File: src/rtl/mux_scan_controller_pkg.sv
// Shared types and constants for the 7-to-1 mux scan controller.
// Also provides the scan latency helper used by anything that needs to predict done timing.
package mux_scan_controller_pkg;

   typedef enum logic [1:0] {
      ST_IDLE   = 2'd0,
      ST_SETTLE = 2'd1,
      ST_SAMPLE = 2'd2,
      ST_DONE   = 2'd3
   } scan_state_e;

   localparam int NUM_LANES_DEFAULT     = 7;
   localparam int SEL_W_DEFAULT         = 3;
   localparam int SETTLE_CYCLES_DEFAULT = 1;
   localparam int CNT_W                 = 4;

   // Edges from the start-accepting edge (edge 0) to the edge after which done is high.
   function automatic int scan_latency(input int num_lanes, input int settle_cycles);
      return num_lanes * (settle_cycles + 1) + 1;
   endfunction

   localparam int SCAN_LATENCY_DEFAULT = scan_latency(NUM_LANES_DEFAULT, SETTLE_CYCLES_DEFAULT);

endpackage

File: src/rtl/mux_scan_controller_if.sv
// Scan request/result bundle between a requester and the mux scan controller.
// The controller side uses the slave modport; the requester/mux side uses master.
interface mux_scan_controller_if #(
   parameter int NUM_LANES = mux_scan_controller_pkg::NUM_LANES_DEFAULT,
   parameter int SEL_W     = mux_scan_controller_pkg::SEL_W_DEFAULT
);
   logic                 start;
   logic [NUM_LANES-1:0] din;
   logic                 y_in;
   logic [NUM_LANES-1:0] lane;
   logic [SEL_W-1:0]     sel;
   logic                 busy;
   logic                 done;
   logic [NUM_LANES-1:0] dout;
   logic                 mismatch;

   modport slave (
      input  start, din, y_in,
      output lane, sel, busy, done, dout, mismatch
   );

   modport master (
      output start, din, y_in,
      input  lane, sel, busy, done, dout, mismatch
   );
endinterface

File: src/rtl/scan_settle_timer.sv
// Settle interval timer: loads SETTLE_CYCLES-1, counts down to zero and holds there.
// zero_o tells the scan FSM that the select has been stable long enough to sample y.
module scan_settle_timer
   import mux_scan_controller_pkg::*;
#(
   parameter int SETTLE_CYCLES = SETTLE_CYCLES_DEFAULT
) (
   input  logic clk,
   input  logic rst_n,
   input  logic load_i,
   input  logic dec_i,
   output logic zero_o
);

   localparam logic [CNT_W-1:0] LOAD_VAL = CNT_W'(SETTLE_CYCLES - 1);

   logic [CNT_W-1:0] cnt_q;
   logic [CNT_W-1:0] cnt_d;

   always_comb begin
      cnt_d = cnt_q;
      if (load_i) begin
         cnt_d = LOAD_VAL;
      end else if (dec_i && (cnt_q != '0)) begin
         cnt_d = cnt_q - CNT_W'(1);
      end
   end

   always_ff @(posedge clk or negedge rst_n) begin
      if (!rst_n) begin
         cnt_q <= '0;
      end else begin
         cnt_q <= cnt_d;
      end
   end

   assign zero_o = (cnt_q == '0);

endmodule

File: src/rtl/mux_scan_controller.sv
// Steps the mux select over every lane, samples y after a settle interval and rebuilds the word.
// Any lane whose sampled y differs from the driven data sets the sticky mismatch flag.
//
// state  | meaning
// IDLE   | sel parked at 0, waiting for start
// SETTLE | select held while the mux output settles
// SAMPLE | y captured into dout[sel] and compared with lane[sel]
// DONE   | scan finished, done pulse issued on the next cycle
module mux_scan_controller
   import mux_scan_controller_pkg::*;
#(
   parameter int NUM_LANES     = NUM_LANES_DEFAULT,
   parameter int SEL_W         = SEL_W_DEFAULT,
   parameter int SETTLE_CYCLES = SETTLE_CYCLES_DEFAULT
) (
   input  logic                  clk,
   input  logic                  rst_n,
   mux_scan_controller_if.slave  scan_if
);

   localparam logic [SEL_W-1:0] LAST_SEL = SEL_W'(NUM_LANES - 1);

   scan_state_e          state_q;
   scan_state_e          state_d;
   logic [SEL_W-1:0]     sel_q;
   logic [SEL_W-1:0]     sel_d;
   logic [NUM_LANES-1:0] lane_q;
   logic [NUM_LANES-1:0] lane_d;
   logic [NUM_LANES-1:0] dout_q;
   logic [NUM_LANES-1:0] dout_d;
   logic                 busy_q;
   logic                 busy_d;
   logic                 done_q;
   logic                 done_d;
   logic                 mismatch_q;
   logic                 mismatch_d;

   logic                 tmr_load;
   logic                 tmr_dec;
   logic                 tmr_zero;

   scan_settle_timer #(
      .SETTLE_CYCLES (SETTLE_CYCLES)
   ) u_settle_timer (
      .clk    (clk),
      .rst_n  (rst_n),
      .load_i (tmr_load),
      .dec_i  (tmr_dec),
      .zero_o (tmr_zero)
   );

   always_comb begin
      state_d    = state_q;
      sel_d      = sel_q;
      lane_d     = lane_q;
      dout_d     = dout_q;
      mismatch_d = mismatch_q;
      done_d     = 1'b0;
      tmr_load   = 1'b0;
      tmr_dec    = 1'b0;

      unique case (state_q)
         ST_IDLE: begin
            sel_d = '0;
            if (scan_if.start) begin
               lane_d     = scan_if.din;
               dout_d     = '0;
               mismatch_d = 1'b0;
               tmr_load   = 1'b1;
               state_d    = ST_SETTLE;
            end
         end
         ST_SETTLE: begin
            if (tmr_zero) begin
               state_d = ST_SAMPLE;
            end else begin
               tmr_dec = 1'b1;
            end
         end
         ST_SAMPLE: begin
            dout_d[sel_q] = scan_if.y_in;
            if (scan_if.y_in != lane_q[sel_q]) begin
               mismatch_d = 1'b1;
            end
            if (sel_q == LAST_SEL) begin
               state_d = ST_DONE;
            end else begin
               sel_d    = sel_q + SEL_W'(1);
               tmr_load = 1'b1;
               state_d  = ST_SETTLE;
            end
         end
         ST_DONE: begin
            // start is deliberately not looked at here; the scan always rests one cycle in IDLE
            done_d  = 1'b1;
            sel_d   = '0;
            state_d = ST_IDLE;
         end
         default: begin
            state_d = ST_IDLE;
         end
      endcase

      busy_d = (state_d == ST_SETTLE) || (state_d == ST_SAMPLE);
   end

   always_ff @(posedge clk or negedge rst_n) begin
      if (!rst_n) begin
         state_q    <= ST_IDLE;
         sel_q      <= '0;
         lane_q     <= '0;
         dout_q     <= '0;
         busy_q     <= 1'b0;
         done_q     <= 1'b0;
         mismatch_q <= 1'b0;
      end else begin
         state_q    <= state_d;
         sel_q      <= sel_d;
         lane_q     <= lane_d;
         dout_q     <= dout_d;
         busy_q     <= busy_d;
         done_q     <= done_d;
         mismatch_q <= mismatch_d;
      end
   end

   assign scan_if.lane     = lane_q;
   assign scan_if.sel      = sel_q;
   assign scan_if.busy     = busy_q;
   assign scan_if.done     = done_q;
   assign scan_if.dout     = dout_q;
   assign scan_if.mismatch = mismatch_q;

endmodule

File: src/flat_wrapper.sv
// flat-port wrapper written by rule: the top's interface ports become plain ports
module mux_scan_controller_flat import mux_scan_controller_pkg::*;
#(
   parameter int NUM_LANES     = NUM_LANES_DEFAULT,
   parameter int SEL_W         = SEL_W_DEFAULT,
   parameter int SETTLE_CYCLES = SETTLE_CYCLES_DEFAULT
)
  (clk, rst_n, scan_if_start, scan_if_din, scan_if_y_in, scan_if_lane, scan_if_sel, scan_if_busy, scan_if_done, scan_if_dout, scan_if_mismatch);
  mux_scan_controller_if #(.NUM_LANES(NUM_LANES), .SEL_W(SEL_W)) scan_if_i ();
  input  logic clk;
  input  logic rst_n;
  input wire logic [$bits(scan_if_i.start)-1:0] scan_if_start;
  input wire logic [$bits(scan_if_i.din)-1:0] scan_if_din;
  input wire logic [$bits(scan_if_i.y_in)-1:0] scan_if_y_in;
  output wire logic [$bits(scan_if_i.lane)-1:0] scan_if_lane;
  output wire logic [$bits(scan_if_i.sel)-1:0] scan_if_sel;
  output wire logic [$bits(scan_if_i.busy)-1:0] scan_if_busy;
  output wire logic [$bits(scan_if_i.done)-1:0] scan_if_done;
  output wire logic [$bits(scan_if_i.dout)-1:0] scan_if_dout;
  output wire logic [$bits(scan_if_i.mismatch)-1:0] scan_if_mismatch;
  assign scan_if_i.start = scan_if_start;
  assign scan_if_i.din = scan_if_din;
  assign scan_if_i.y_in = scan_if_y_in;
  assign scan_if_lane = scan_if_i.lane;
  assign scan_if_sel = scan_if_i.sel;
  assign scan_if_busy = scan_if_i.busy;
  assign scan_if_done = scan_if_i.done;
  assign scan_if_dout = scan_if_i.dout;
  assign scan_if_mismatch = scan_if_i.mismatch;
  mux_scan_controller #(.NUM_LANES(NUM_LANES), .SEL_W(SEL_W), .SETTLE_CYCLES(SETTLE_CYCLES)) u_core (.clk(clk), .rst_n(rst_n), .scan_if(scan_if_i));
endmodule
File: config.mk
export PLATFORM = ihp-sg13g2
export DESIGN_NAME = mux_scan_controller_flat
export DESIGN_NICKNAME = d
export VERILOG_FILES = /design/src/rtl/mux_scan_controller_pkg.sv /design/src/rtl/mux_scan_controller_if.sv /design/src/rtl/scan_settle_timer.sv /design/src/rtl/mux_scan_controller.sv /design/src/flat_wrapper.sv
export SDC_FILE = /design/constraint.sdc
export NUM_CORES = 1
export LEC_CHECK = 0
export BUFFER_PORTS_ARGS = -buffer_cell sg13g2_buf_4
export CORE_MARGIN = 17
export CORE_UTILIZATION = 50
export DETAILED_ROUTE_END_ITERATION = 10
export PLACE_DENSITY = 0.81
export SETUP_SLACK_MARGIN = 0.4
export SYNTH_ARGS = -nofsm -noshare
export SYNTH_HDL_FRONTEND = slang
export SYNTH_SLANG_ARGS = --single-unit
File: constraint.sdc
create_clock -name clk -period 1.2 [get_ports clk]
set_input_delay 0.24 -clock clk [delete_from_list [all_inputs] [get_ports clk]]
set_output_delay 0.24 -clock clk [all_outputs]
set_load 0.01 [all_outputs]
==> impl_results.md, run 1 <==
- Outcome: finished clean
- Slew @ Worst Pin: roughly 230 ps
- Layout cell share with drive strength beyond 1: 37.9%
- Dominant cells by area after synthesis: dfrbpq_1, o21ai_1, mux2_1, nand2b_1, a21oi_1
- Global Route Metal4 Usage: 0%
- Max_slew headroom: 90.9%
- Peak-usage layer in the global routing report: Metal2
- CTS Sinks: 26
- Ant diodes: 0
- PwrDens: 1020 nW/um2
- Cell area after technology mapping: around 2300 um2
- Post-synthesis simple-gate area fraction: 14.9%
- First-pass GRT wire length: 7630 um
- Crit path DAT: 1050 ps
- Main flop type after synthesis: dfrbpq_1
- Placeable Area: 4290 um2
- Max-slew violations: 0
- Final period util: 79.9%
- # setup viols final: 0
- R2R cell count: 6
- Setup_tns: 0 ps
- Metal3 GRT Util: approximately 8.5%
- Post-synth cell types: 25
- Finished Core Util: 76.1%
- CTS tree: done
- Startpoint types: register
- Synth warn: 1
- Post-synth top cells: dfrbpq_1, o21ai_1, mux2_1
- Max-fanout violation count: 0
- FF-to-FF setup slack: about 240 ps
- RSZ-0062 raised after global routing: true
- Total CTS buffers: 5
- Xor/xnor cell area share of the yosys netlist: 0.638%
- Tap Cells: 0
- FF-to-FF Start: u_core.scan_if.sel[2]
- Antenna violations before repair: 0
- Most frequent cell after synthesis: dfrbpq_1
- Critical Path Source: u_core.scan_if.sel[2]
- Antenna Nets Post-Route: 0
- Average wire per standard cell: 28.0 um
- Root buffer cell: buf_2
- Clock tree buffer depth: 2
- Post-layout minimum cycle time: 958 ps
- # rows: 17
- Mux cell area share after synthesis: 9.65%
- DRC errors left: 0
- CP endpoint kind: register
- H-tree depth reported by CTS: 2
- Number of fill cells: ~160
- GR Layer Usage Metal2: roughly a fifth
- Clock Pin Slew Worst Setup and Hold Paths: about 80 ps
- Yosys top cell by area: dfrbpq_1
- Largest net degree at the start of global routing: 9
- Clock skew: between 8 and 9 ps
- Worst r2r dst: u_core.scan_if.dout[3]
- Register area: between 1000 and 1500 um2
- Layout area overhead: 43.5%
- DR vias: about 1,200
- CP Data Required Time: 1290 ps
- Critical path class: reg -> reg
- Die Wd: 101 um
- Die Ht: between 100 and 150 um
- Avg Inst Size Synth: 18.5 um2
- CP max FO: 6
- HPWL after DPL: about 3400 um
- Initial Util: 53.1%
- Worst hold slack: 214 ps
- Largest family of logic cells by synthesized area: simple AND/OR/NAND/NOR gates
- GPL Wtd Cong: 0.472
- Detailed Route WL: ~5500 um
- Seq/Total Area, Yosys: 56.0%
- FMAX: 1040 MHz
- IO Count: 31
- Router iterations before antenna repair: 5
- Worst min path class: in -> async
- Total gr overflow: 0
- Compound-gate portion of the synthesized area: 13.3%
- Full die area: between 10,000 and 15,000 um2
- Clk Latency, worst-skew pair: 210 ps
- Synth top area share: 56.0%
- Area of the multi-input gates: 918 um2
- Nets: 206
- Hold Vio Cnt, Final: 0
- Yosys reg bits: 26
- Synth Instances: ~120
- Number of vias per cell: 6.36
- Max-cap check violation count: 0
- Peak supply drop: 7700 uV
- Vias in the first global route: ~1,100
- Port bufs: 30
- Total Routing Usage GR: ~6.7%
- Pleak: 0.0988 uW
- Initial drt markers: 101
- Syn Nets: 134
layer usage:
layer | wire, um | part of all wire (%)
Metal4 | 360 | 6.6
Metal5 | 40 | 0.73
Metal2 | 2990 | 55
Metal3 | 2070 | 38
cell families after synthesis:
group,count (synthesis)
muxes,11
DFF,26
AOI/OAI and AO/OA,32
and+or+nand+nor,37
buffers and inverters,16
xor gates and xnor gates,1
sequential cells by signal, summed over array words and instances, names as in the netlist:
signal and count:
u_core.scan_if.busy 1, u_core.scan_if.dout 7, u_core.scan_if.sel 3, u_core.scan_if.lane 7, u_core.u_settle_timer.cnt_q 4, u_core.scan_if.mismatch 1, u_core.state_q 2, u_core.scan_if.done 1
placed cells by master (no fill, tap or decap), types with 4 or more instances in the layout:
| master | n |
|---|---|
| inv_1 | 9 |
| nand3_1 | 4 |
| buf_8 | 13 |
| a21oi_1 | 4 |
| o21ai_1 | 21 |
| buf_2 | 10 |
| buf_4 | 25 |
| nand2_1 | 5 |
| dfrbpq_2 | 15 |
| dfrbpq_1 | 11 |
| nand2b_1 | 6 |
| mux2_1 | 10 |
| buf_1 | 29 |
report_power, final:
part,switching (uW),internal (uW),total (uW)
sequential,153,1540,1700
combinational,538,838,1380
clock,174,88.8,263
total,865,2470,3330
critical path, cell delays in order, from the launching register on:
cell and delay [ps]:
dfrbpq_2 250, buf_8 100, buf_1 70, nand3b_1 150, and2_1 110, o21ai_1 100
o21ai_1 60
through the flow:
stage               power, uW  instance area [um2]  std cells  worst slack, ps
floorplan                2200                 2310        123              302
global placement         2560                 2730        157              252
detailed placement       2590                 2730        157              216
CTS                      3070                 3030        179              277
global route             3470                 3260        195              187
finish                   3330                 3260        195              242
worst max-delay path by stage:
| stage | to | slack (ps) | depth (start not counted) |
|---|---|---|---|
| floorplan | u_core.scan_if.mismatch | 300 | 5 |
| global placement | u_core.scan_if.dout[0] | 250 | 5 |
| detailed placement | u_core.scan_if.dout[2] | 220 | 5 |
| CTS | u_core.scan_if.mismatch | 280 | 4 |
| global route | u_core.state_q[1] | 190 | 4 |
| finish | u_core.scan_if.dout[3] | 240 | 6 |
repair_timing:
action | CTS | global route
setup endpoints to repair | 28 | 40
setup buffers | 15 | 16
pin swaps | 8 | 10
gates resized for setup | 20 | 22
hold buffers | 0 | 0
final cells by class:
cell class	count	share of cell area, %
inverter	9	1.95
sequential	26	39.9
clock inverter	2	0.334
timing repair buffer	72	28.3
multi-input combinational	81	28.1
clock buffer	5	1.39
(Power assumes the default switching activity.)
==> run 2: changes to the inputs <==
--- a/config.mk
+++ b/config.mk
@@ -7,7 +7,7 @@
 export LEC_CHECK = 0
 export BUFFER_PORTS_ARGS = -buffer_cell sg13g2_buf_4
 export CORE_MARGIN = 17
-export CORE_UTILIZATION = 50
+export CORE_UTILIZATION = 48
 export DETAILED_ROUTE_END_ITERATION = 10
 export PLACE_DENSITY = 0.81
 export SETUP_SLACK_MARGIN = 0.4
==> constraint.sdc (replaced) <==
create_clock -name clk -period 0.83 [get_ports clk]
set_input_delay 0.166 -clock clk [delete_from_list [all_inputs] [get_ports clk]]
set_output_delay 0.166 -clock clk [all_outputs]
set_load 0.01 [all_outputs]
==> run 2 against run 1 <==
Compared with the run above:
- the run now ends with negative setup slack unresolved
- clock power increased by 56%
- worst setup slack got worse by 370 ps
- utilization increased by 6.3 points
- total power increased by 55%
- cell count increased by 11%
==> impl_results.md, run 2 (synthesized netlist as in run 1, its figures left out) <==
- Initial Util: roughly half
- # setup viols final: 25
- R2R cell count: 4
- Port bufs: 30
- CP max FO: 7
- # placed instances: 170
- FF-to-FF Start: u_core.scan_if.sel[1]
- Metal3 wire len: 2240 um
- Hold buffers post-CTS: 0
- FMAX: ~1000 MHz
- CTS Sinks: 26
- Die Ht: 103 um
- Max-cap check violation count: 0
- CTS tree: done
- Clock share of power: under 10%
- Placeable Area: 4380 um2
- FF-to-FF setup slack: -130 ps
- P_int: 3830 uW
- Max-fanout violation count: 0
- Vias in the first global route: 1,280
- First-pass GRT wire length: 8770 um
- Finished Core Util: around 82%
- Max-slew violations: 0
- CP endpoint kind: register
- GPL Wtd Cong: roughly 0.48
- Antenna violations before repair: 0
- Clk Latency, worst-skew pair: 210 ps
- Full die area: around 11,000 um2
- IO Count: 31
- Sw Share: approximately 26%
- PwrDens: 1430 nW/um2
- Layout area overhead: 58.6%
- Post-layout minimum cycle time: 962 ps
- Root buffer cell: buf_2
- Crit path DAT: between 1000 and 1500 ps
- Tap Cells: 0
- Detailed Route WL: 5870 um
- Logic gate share of total power: 43.7%
- Total gr overflow: 0
- Router iterations before antenna repair: 4
- # rows: 17
- Outcome: finished with violations
- Number of vias per cell: 6.26
- Most frequent cells in the layout: buf_1, dfrbpq_2, buf_8, o21ai_1, buf_2
- Largest net degree at the start of global routing: 9
- WL Metal4: 501 um
- Critical path class: reg -> reg
- CP endpoint: u_core.scan_if.dout[1]
- Violated checks: negative setup slack
- Non-Filler Instances: 217
- CP Data Required Time: ~920 ps
- Nets: 227
- Pleak: 0.0915 uW
- Clock Pin Slew Worst Setup and Hold Paths: 80 ps
- Leading cell type in the layout, fill and taps excluded: buf_1
- DR vias: 1,359
- RSZ-0062 raised after global routing: true
- Peak supply drop: 13,700 uV
- Average wire per standard cell: 27.1 um
- Clock skew: 9.80 ps
- Slew @ Worst Pin: 163 ps
- Setup_tns: -1150 ps
- H-tree depth reported by CTS: 2
- Final period util: 116%
- Max_slew headroom: 93.5%
- Startpoint types: register
- Clock tree buffer depth: 2
- Worst min path class: in -> reg
- Initial drt markers: 131
- Worst r2r dst: u_core.scan_if.dout[1]
- Total Routing Usage GR: 7.60%
- Part of the power in registers: 48.3%
- Hold Vio Cnt, Final: 0
- Total CTS buffers: 5
- HPWL after DPL: about 3500 um
- Final worst slack: -132 ps
- Critical Path Source: u_core.scan_if.sel[1]
- Antenna Nets Post-Route: 0
- Layout cell share with drive strength beyond 1: between 40 and 50%
- NetSw: between 1000 and 1500 uW
- Ant diodes: 0
- Die Wd: 103 um
- DRC errors left: 0
- Metal2 WL: 3130 um
==> run 2: repair_timing <==
action | in CTS | in global routing
setup endpoints to repair | 46 | 46
setup buffers | 25 | 14
resized for setup | 58 | 21
pin swaps | 13 | 14
==> run 2: stage by stage <==
step	total power [uW]	worst slack [ps]	cell area, um2	hold slack (ps)
final	5160	-132	3610	134
after global routing	5400	-204	3610	114
after CTS	4790	-68.0	3380	136
after detailed placement	3820	-57.7	2850	281
after global placement	3780	-21.6	2850	279
after floorplan	3220	-67.9	2340	263
==> run 2: how the worst min path moves through the flow <==
stage / startpoint / to / slack (ps) / cells after the start
after global routing: scan_if_din[0] / u_core.scan_if.lane[0] / 110 / 2
final: scan_if_din[0] / u_core.scan_if.lane[0] / 130 / 2
after CTS: scan_if_din[2] / u_core.scan_if.lane[2] / 140 / 2
after global placement: u_core.scan_if.mismatch / u_core.scan_if.mismatch / 280 / 2
after detailed placement: u_core.scan_if.mismatch / u_core.scan_if.mismatch / 280 / 2
after floorplan: rst_n / u_core.scan_if.busy / 260 / 0
==> run 2: layout make-up <==
cell class / instances / area, um2
Clock buffer: 6 / 52.6
Clock inverter: 2 / 10.9
Fill cell: 145 / 771
Inverter: 9 / 65.3
Multi-Input combinational cell: 81 / 933
Sequential cell: 26 / 1320
Timing Repair Buffer: 93 / 1230
==> run 2: power by group through the flow <==
stage / logic, uW / clock network [uW] / registers [uW]
6_report: 2260 / 409 / 2500
5_1_grt: 2420 / 455 / 2530
4_1_cts: 1900 / 407 / 2490
3_5_place_dp: 1390 / 0 / 2430
3_3_place_gp: 1350 / 0 / 2430
2_1_floorplan: 803 / 0 / 2420
==> run 2: routing by layer <==
layer	track usage (%)	vias up	share of wire, %
Metal5	0	-	0
Metal4	0	0	8.5
Metal3	10.1	89	38
Metal2	21.9	636	53
Metal1	-	634	-
==> run 2: critical path, stage by stage (launching register included) <==
cell      delay (ps)
dfrbpq_2         250
buf_1            120
nor2b_1          140
nand3b_1         190
o21ai_1          140
==> run 3: changes to the inputs <==
--- a/config.mk
+++ b/config.mk
@@ -9,8 +9,10 @@
 export CORE_MARGIN = 17
 export CORE_UTILIZATION = 48
 export DETAILED_ROUTE_END_ITERATION = 10
+export MAX_ROUTING_LAYER = Metal4
 export PLACE_DENSITY = 0.81
 export SETUP_SLACK_MARGIN = 0.4
+export SKIP_LAST_GASP = 1
 export SYNTH_ARGS = -nofsm -noshare
 export SYNTH_HDL_FRONTEND = slang
 export SYNTH_SLANG_ARGS = --single-unit
==> run 3 against run 2 <==
Compared with the run above:
- clock skew up 5.8 ps
- the flow still finishes with violations (negative setup slack)
- clock power about the same
- combinational power down 8%
- largest cell class unchanged
- total power down 3.5%
- critical endpoint unchanged
- sequential share of layout area up 1.2 points
==> impl_results.md, run 3 (synthesized netlist as in run 1, its figures left out) <==
- Outcome: finished with violations
- Violated checks: negative setup slack
- Critical path class: reg -> reg
- Clock skew: 15.6 ps
- Setup_tns: -810 ps
- Total Routing Usage GR: around a tenth
- # setup viols final: 17
- Finished Core Util: 79.7%
- Total gr overflow: 0
- Nets: 224
- CP max FO: 7
- FMAX: 1070 MHz
- Clk Latency, worst-skew pair: 220 ps
- Tap Cells: 0
- Average wire per standard cell: 26.6 um
- Placeable Area: 4380 um2
- Detailed Route WL: around 5700 um
- Full die area: between 10,000 and 15,000 um2
- Hold Vio Cnt, Final: 0
- Antenna Nets Post-Route: 0
- DRC errors left: 0
- Final worst slack: -107 ps
- Router iterations before antenna repair: 4
- Leading cell type in the layout, fill and taps excluded: buf_1
- Startpoint types: register
- Die Ht: 103 um
- IO Count: 31
- H-tree depth reported by CTS: 2
- Antenna violations before repair: 0
- Die Wd: 103 um
- Number of vias per cell: 6.14
- Max-slew violations: 0
- Hold depth: 2
- Most frequent cells in the layout: buf_1, dfrbpq_2, o21ai_1, buf_8
- Max-fanout violation count: 0
- Clock Pin Slew Worst Setup and Hold Paths: about 90 ps
- Worst min path class: in -> reg
- Final period util: 113%
- Max-cap check violation count: 0
- Pwr Total: 4980 uW
- Total CTS buffers: 5
- Max_slew headroom: 93.9%
- Initial drt markers: 141
- Port bufs: 30
- HPWL after DPL: roughly 3500 um
- First-pass GRT wire length: 8260 um
- Initial Util: 51.9%
- Layout cell share with drive strength beyond 1: 44.4%
- CTS Sinks: 26
- Layout area overhead: 53.4%
- RSZ-0062 raised after global routing: true
- GPL Wtd Cong: 0.589
- Post-layout minimum cycle time: 937 ps
- CP endpoint kind: register
- PwrDens: 1430 nW/um2
- Slew @ Worst Pin: ~150 ps
- Root buffer cell: buf_2
- CP Data Required Time: 920 ps
- Vias in the first global route: 1,255
- Pleak: between 0.09 and 0.1 uW
- Crit path DAT: 1030 ps
- Peak supply drop: 14,400 uV
- DR vias: 1,313
- CTS tree: done
- R2R cell count: 4
- Clock tree buffer depth: 2
- Ant diodes: 0
- Largest net degree at the start of global routing: 9
- # rows: 17
==> run 3: changes by cell type in the layout (fill, tap and decap cells not counted), sizes merged <==
| cell | change |
|---|---|
| buf | -3 |
==> run 3: what timing repair did <==
action,4_1_cts,5_1_grt
hold buffers,0,0
endpoints found under the setup margin,46,46
pin swaps,12,11
resized for setup,51,19
setup buffers,25,11
==> run 3: path summary, 6_finish.rpt <==
path | startpoint | endpoint | slack, ps
max | u_core.scan_if.sel[1] | u_core.scan_if.dout[1] | -110
max reg2reg | u_core.scan_if.sel[1] | u_core.scan_if.dout[1] | -110
min in group asynchronous | rst_n | u_core.scan_if.dout[6] | 170
min | scan_if_din[0] | u_core.scan_if.lane[0] | 130
min reg2reg | u_core.u_settle_timer.cnt_q[3] | u_core.state_q[1] | 310
max in group asynchronous | rst_n | u_core.scan_if.sel[2] | 450
==> run 3: report_power, final <==
group | internal [uW] | total (uW) | switching (uW)
Clock | 142 | 412 | 270
Combinational | 1290 | 2090 | 792
Sequential | 2240 | 2490 | 244
Total | 3680 | 4980 | 1310
==> run 3: worst max-delay path, cell delays in order, from the launching register on <==
cell and delay (ps):
dfrbpq_2 250, buf_1 110, nor2b_1 140, nand3b_1 180, o21ai_1 130
==> run 3: cell type report <==
class                           instances  area, um2
Clock inverter                          2       10.9
Multi-Input combinational cell         81        933
Timing Repair Buffer                   90       1120
Inverter                                9       58.1
Sequential cell                        26       1320
Clock buffer                            6       52.6
Fill cell                             163        889
==> run 3: per-layer routing <==
metal	vias to the layer above	global-route usage, %	routed length, um
Metal2	630	19.8	3190
Metal3	58	9.86	2240
Metal4	0	0	267
Metal5	-	-	0
Metal1	625	-	-
==> run 3: stage by stage <==
step / setup WS, ps / hold WS [ps] / cell area, um2 / instances
after floorplan: -67.9 / 263 / 2340 / 123
final: -107 / 132 / 3490 / 214
after global placement: -21.6 / 279 / 2850 / 170
after detailed placement: -57.7 / 281 / 2850 / 170
after CTS: -68.0 / 136 / 3320 / 203
after global routing: -162 / 114 / 3490 / 214
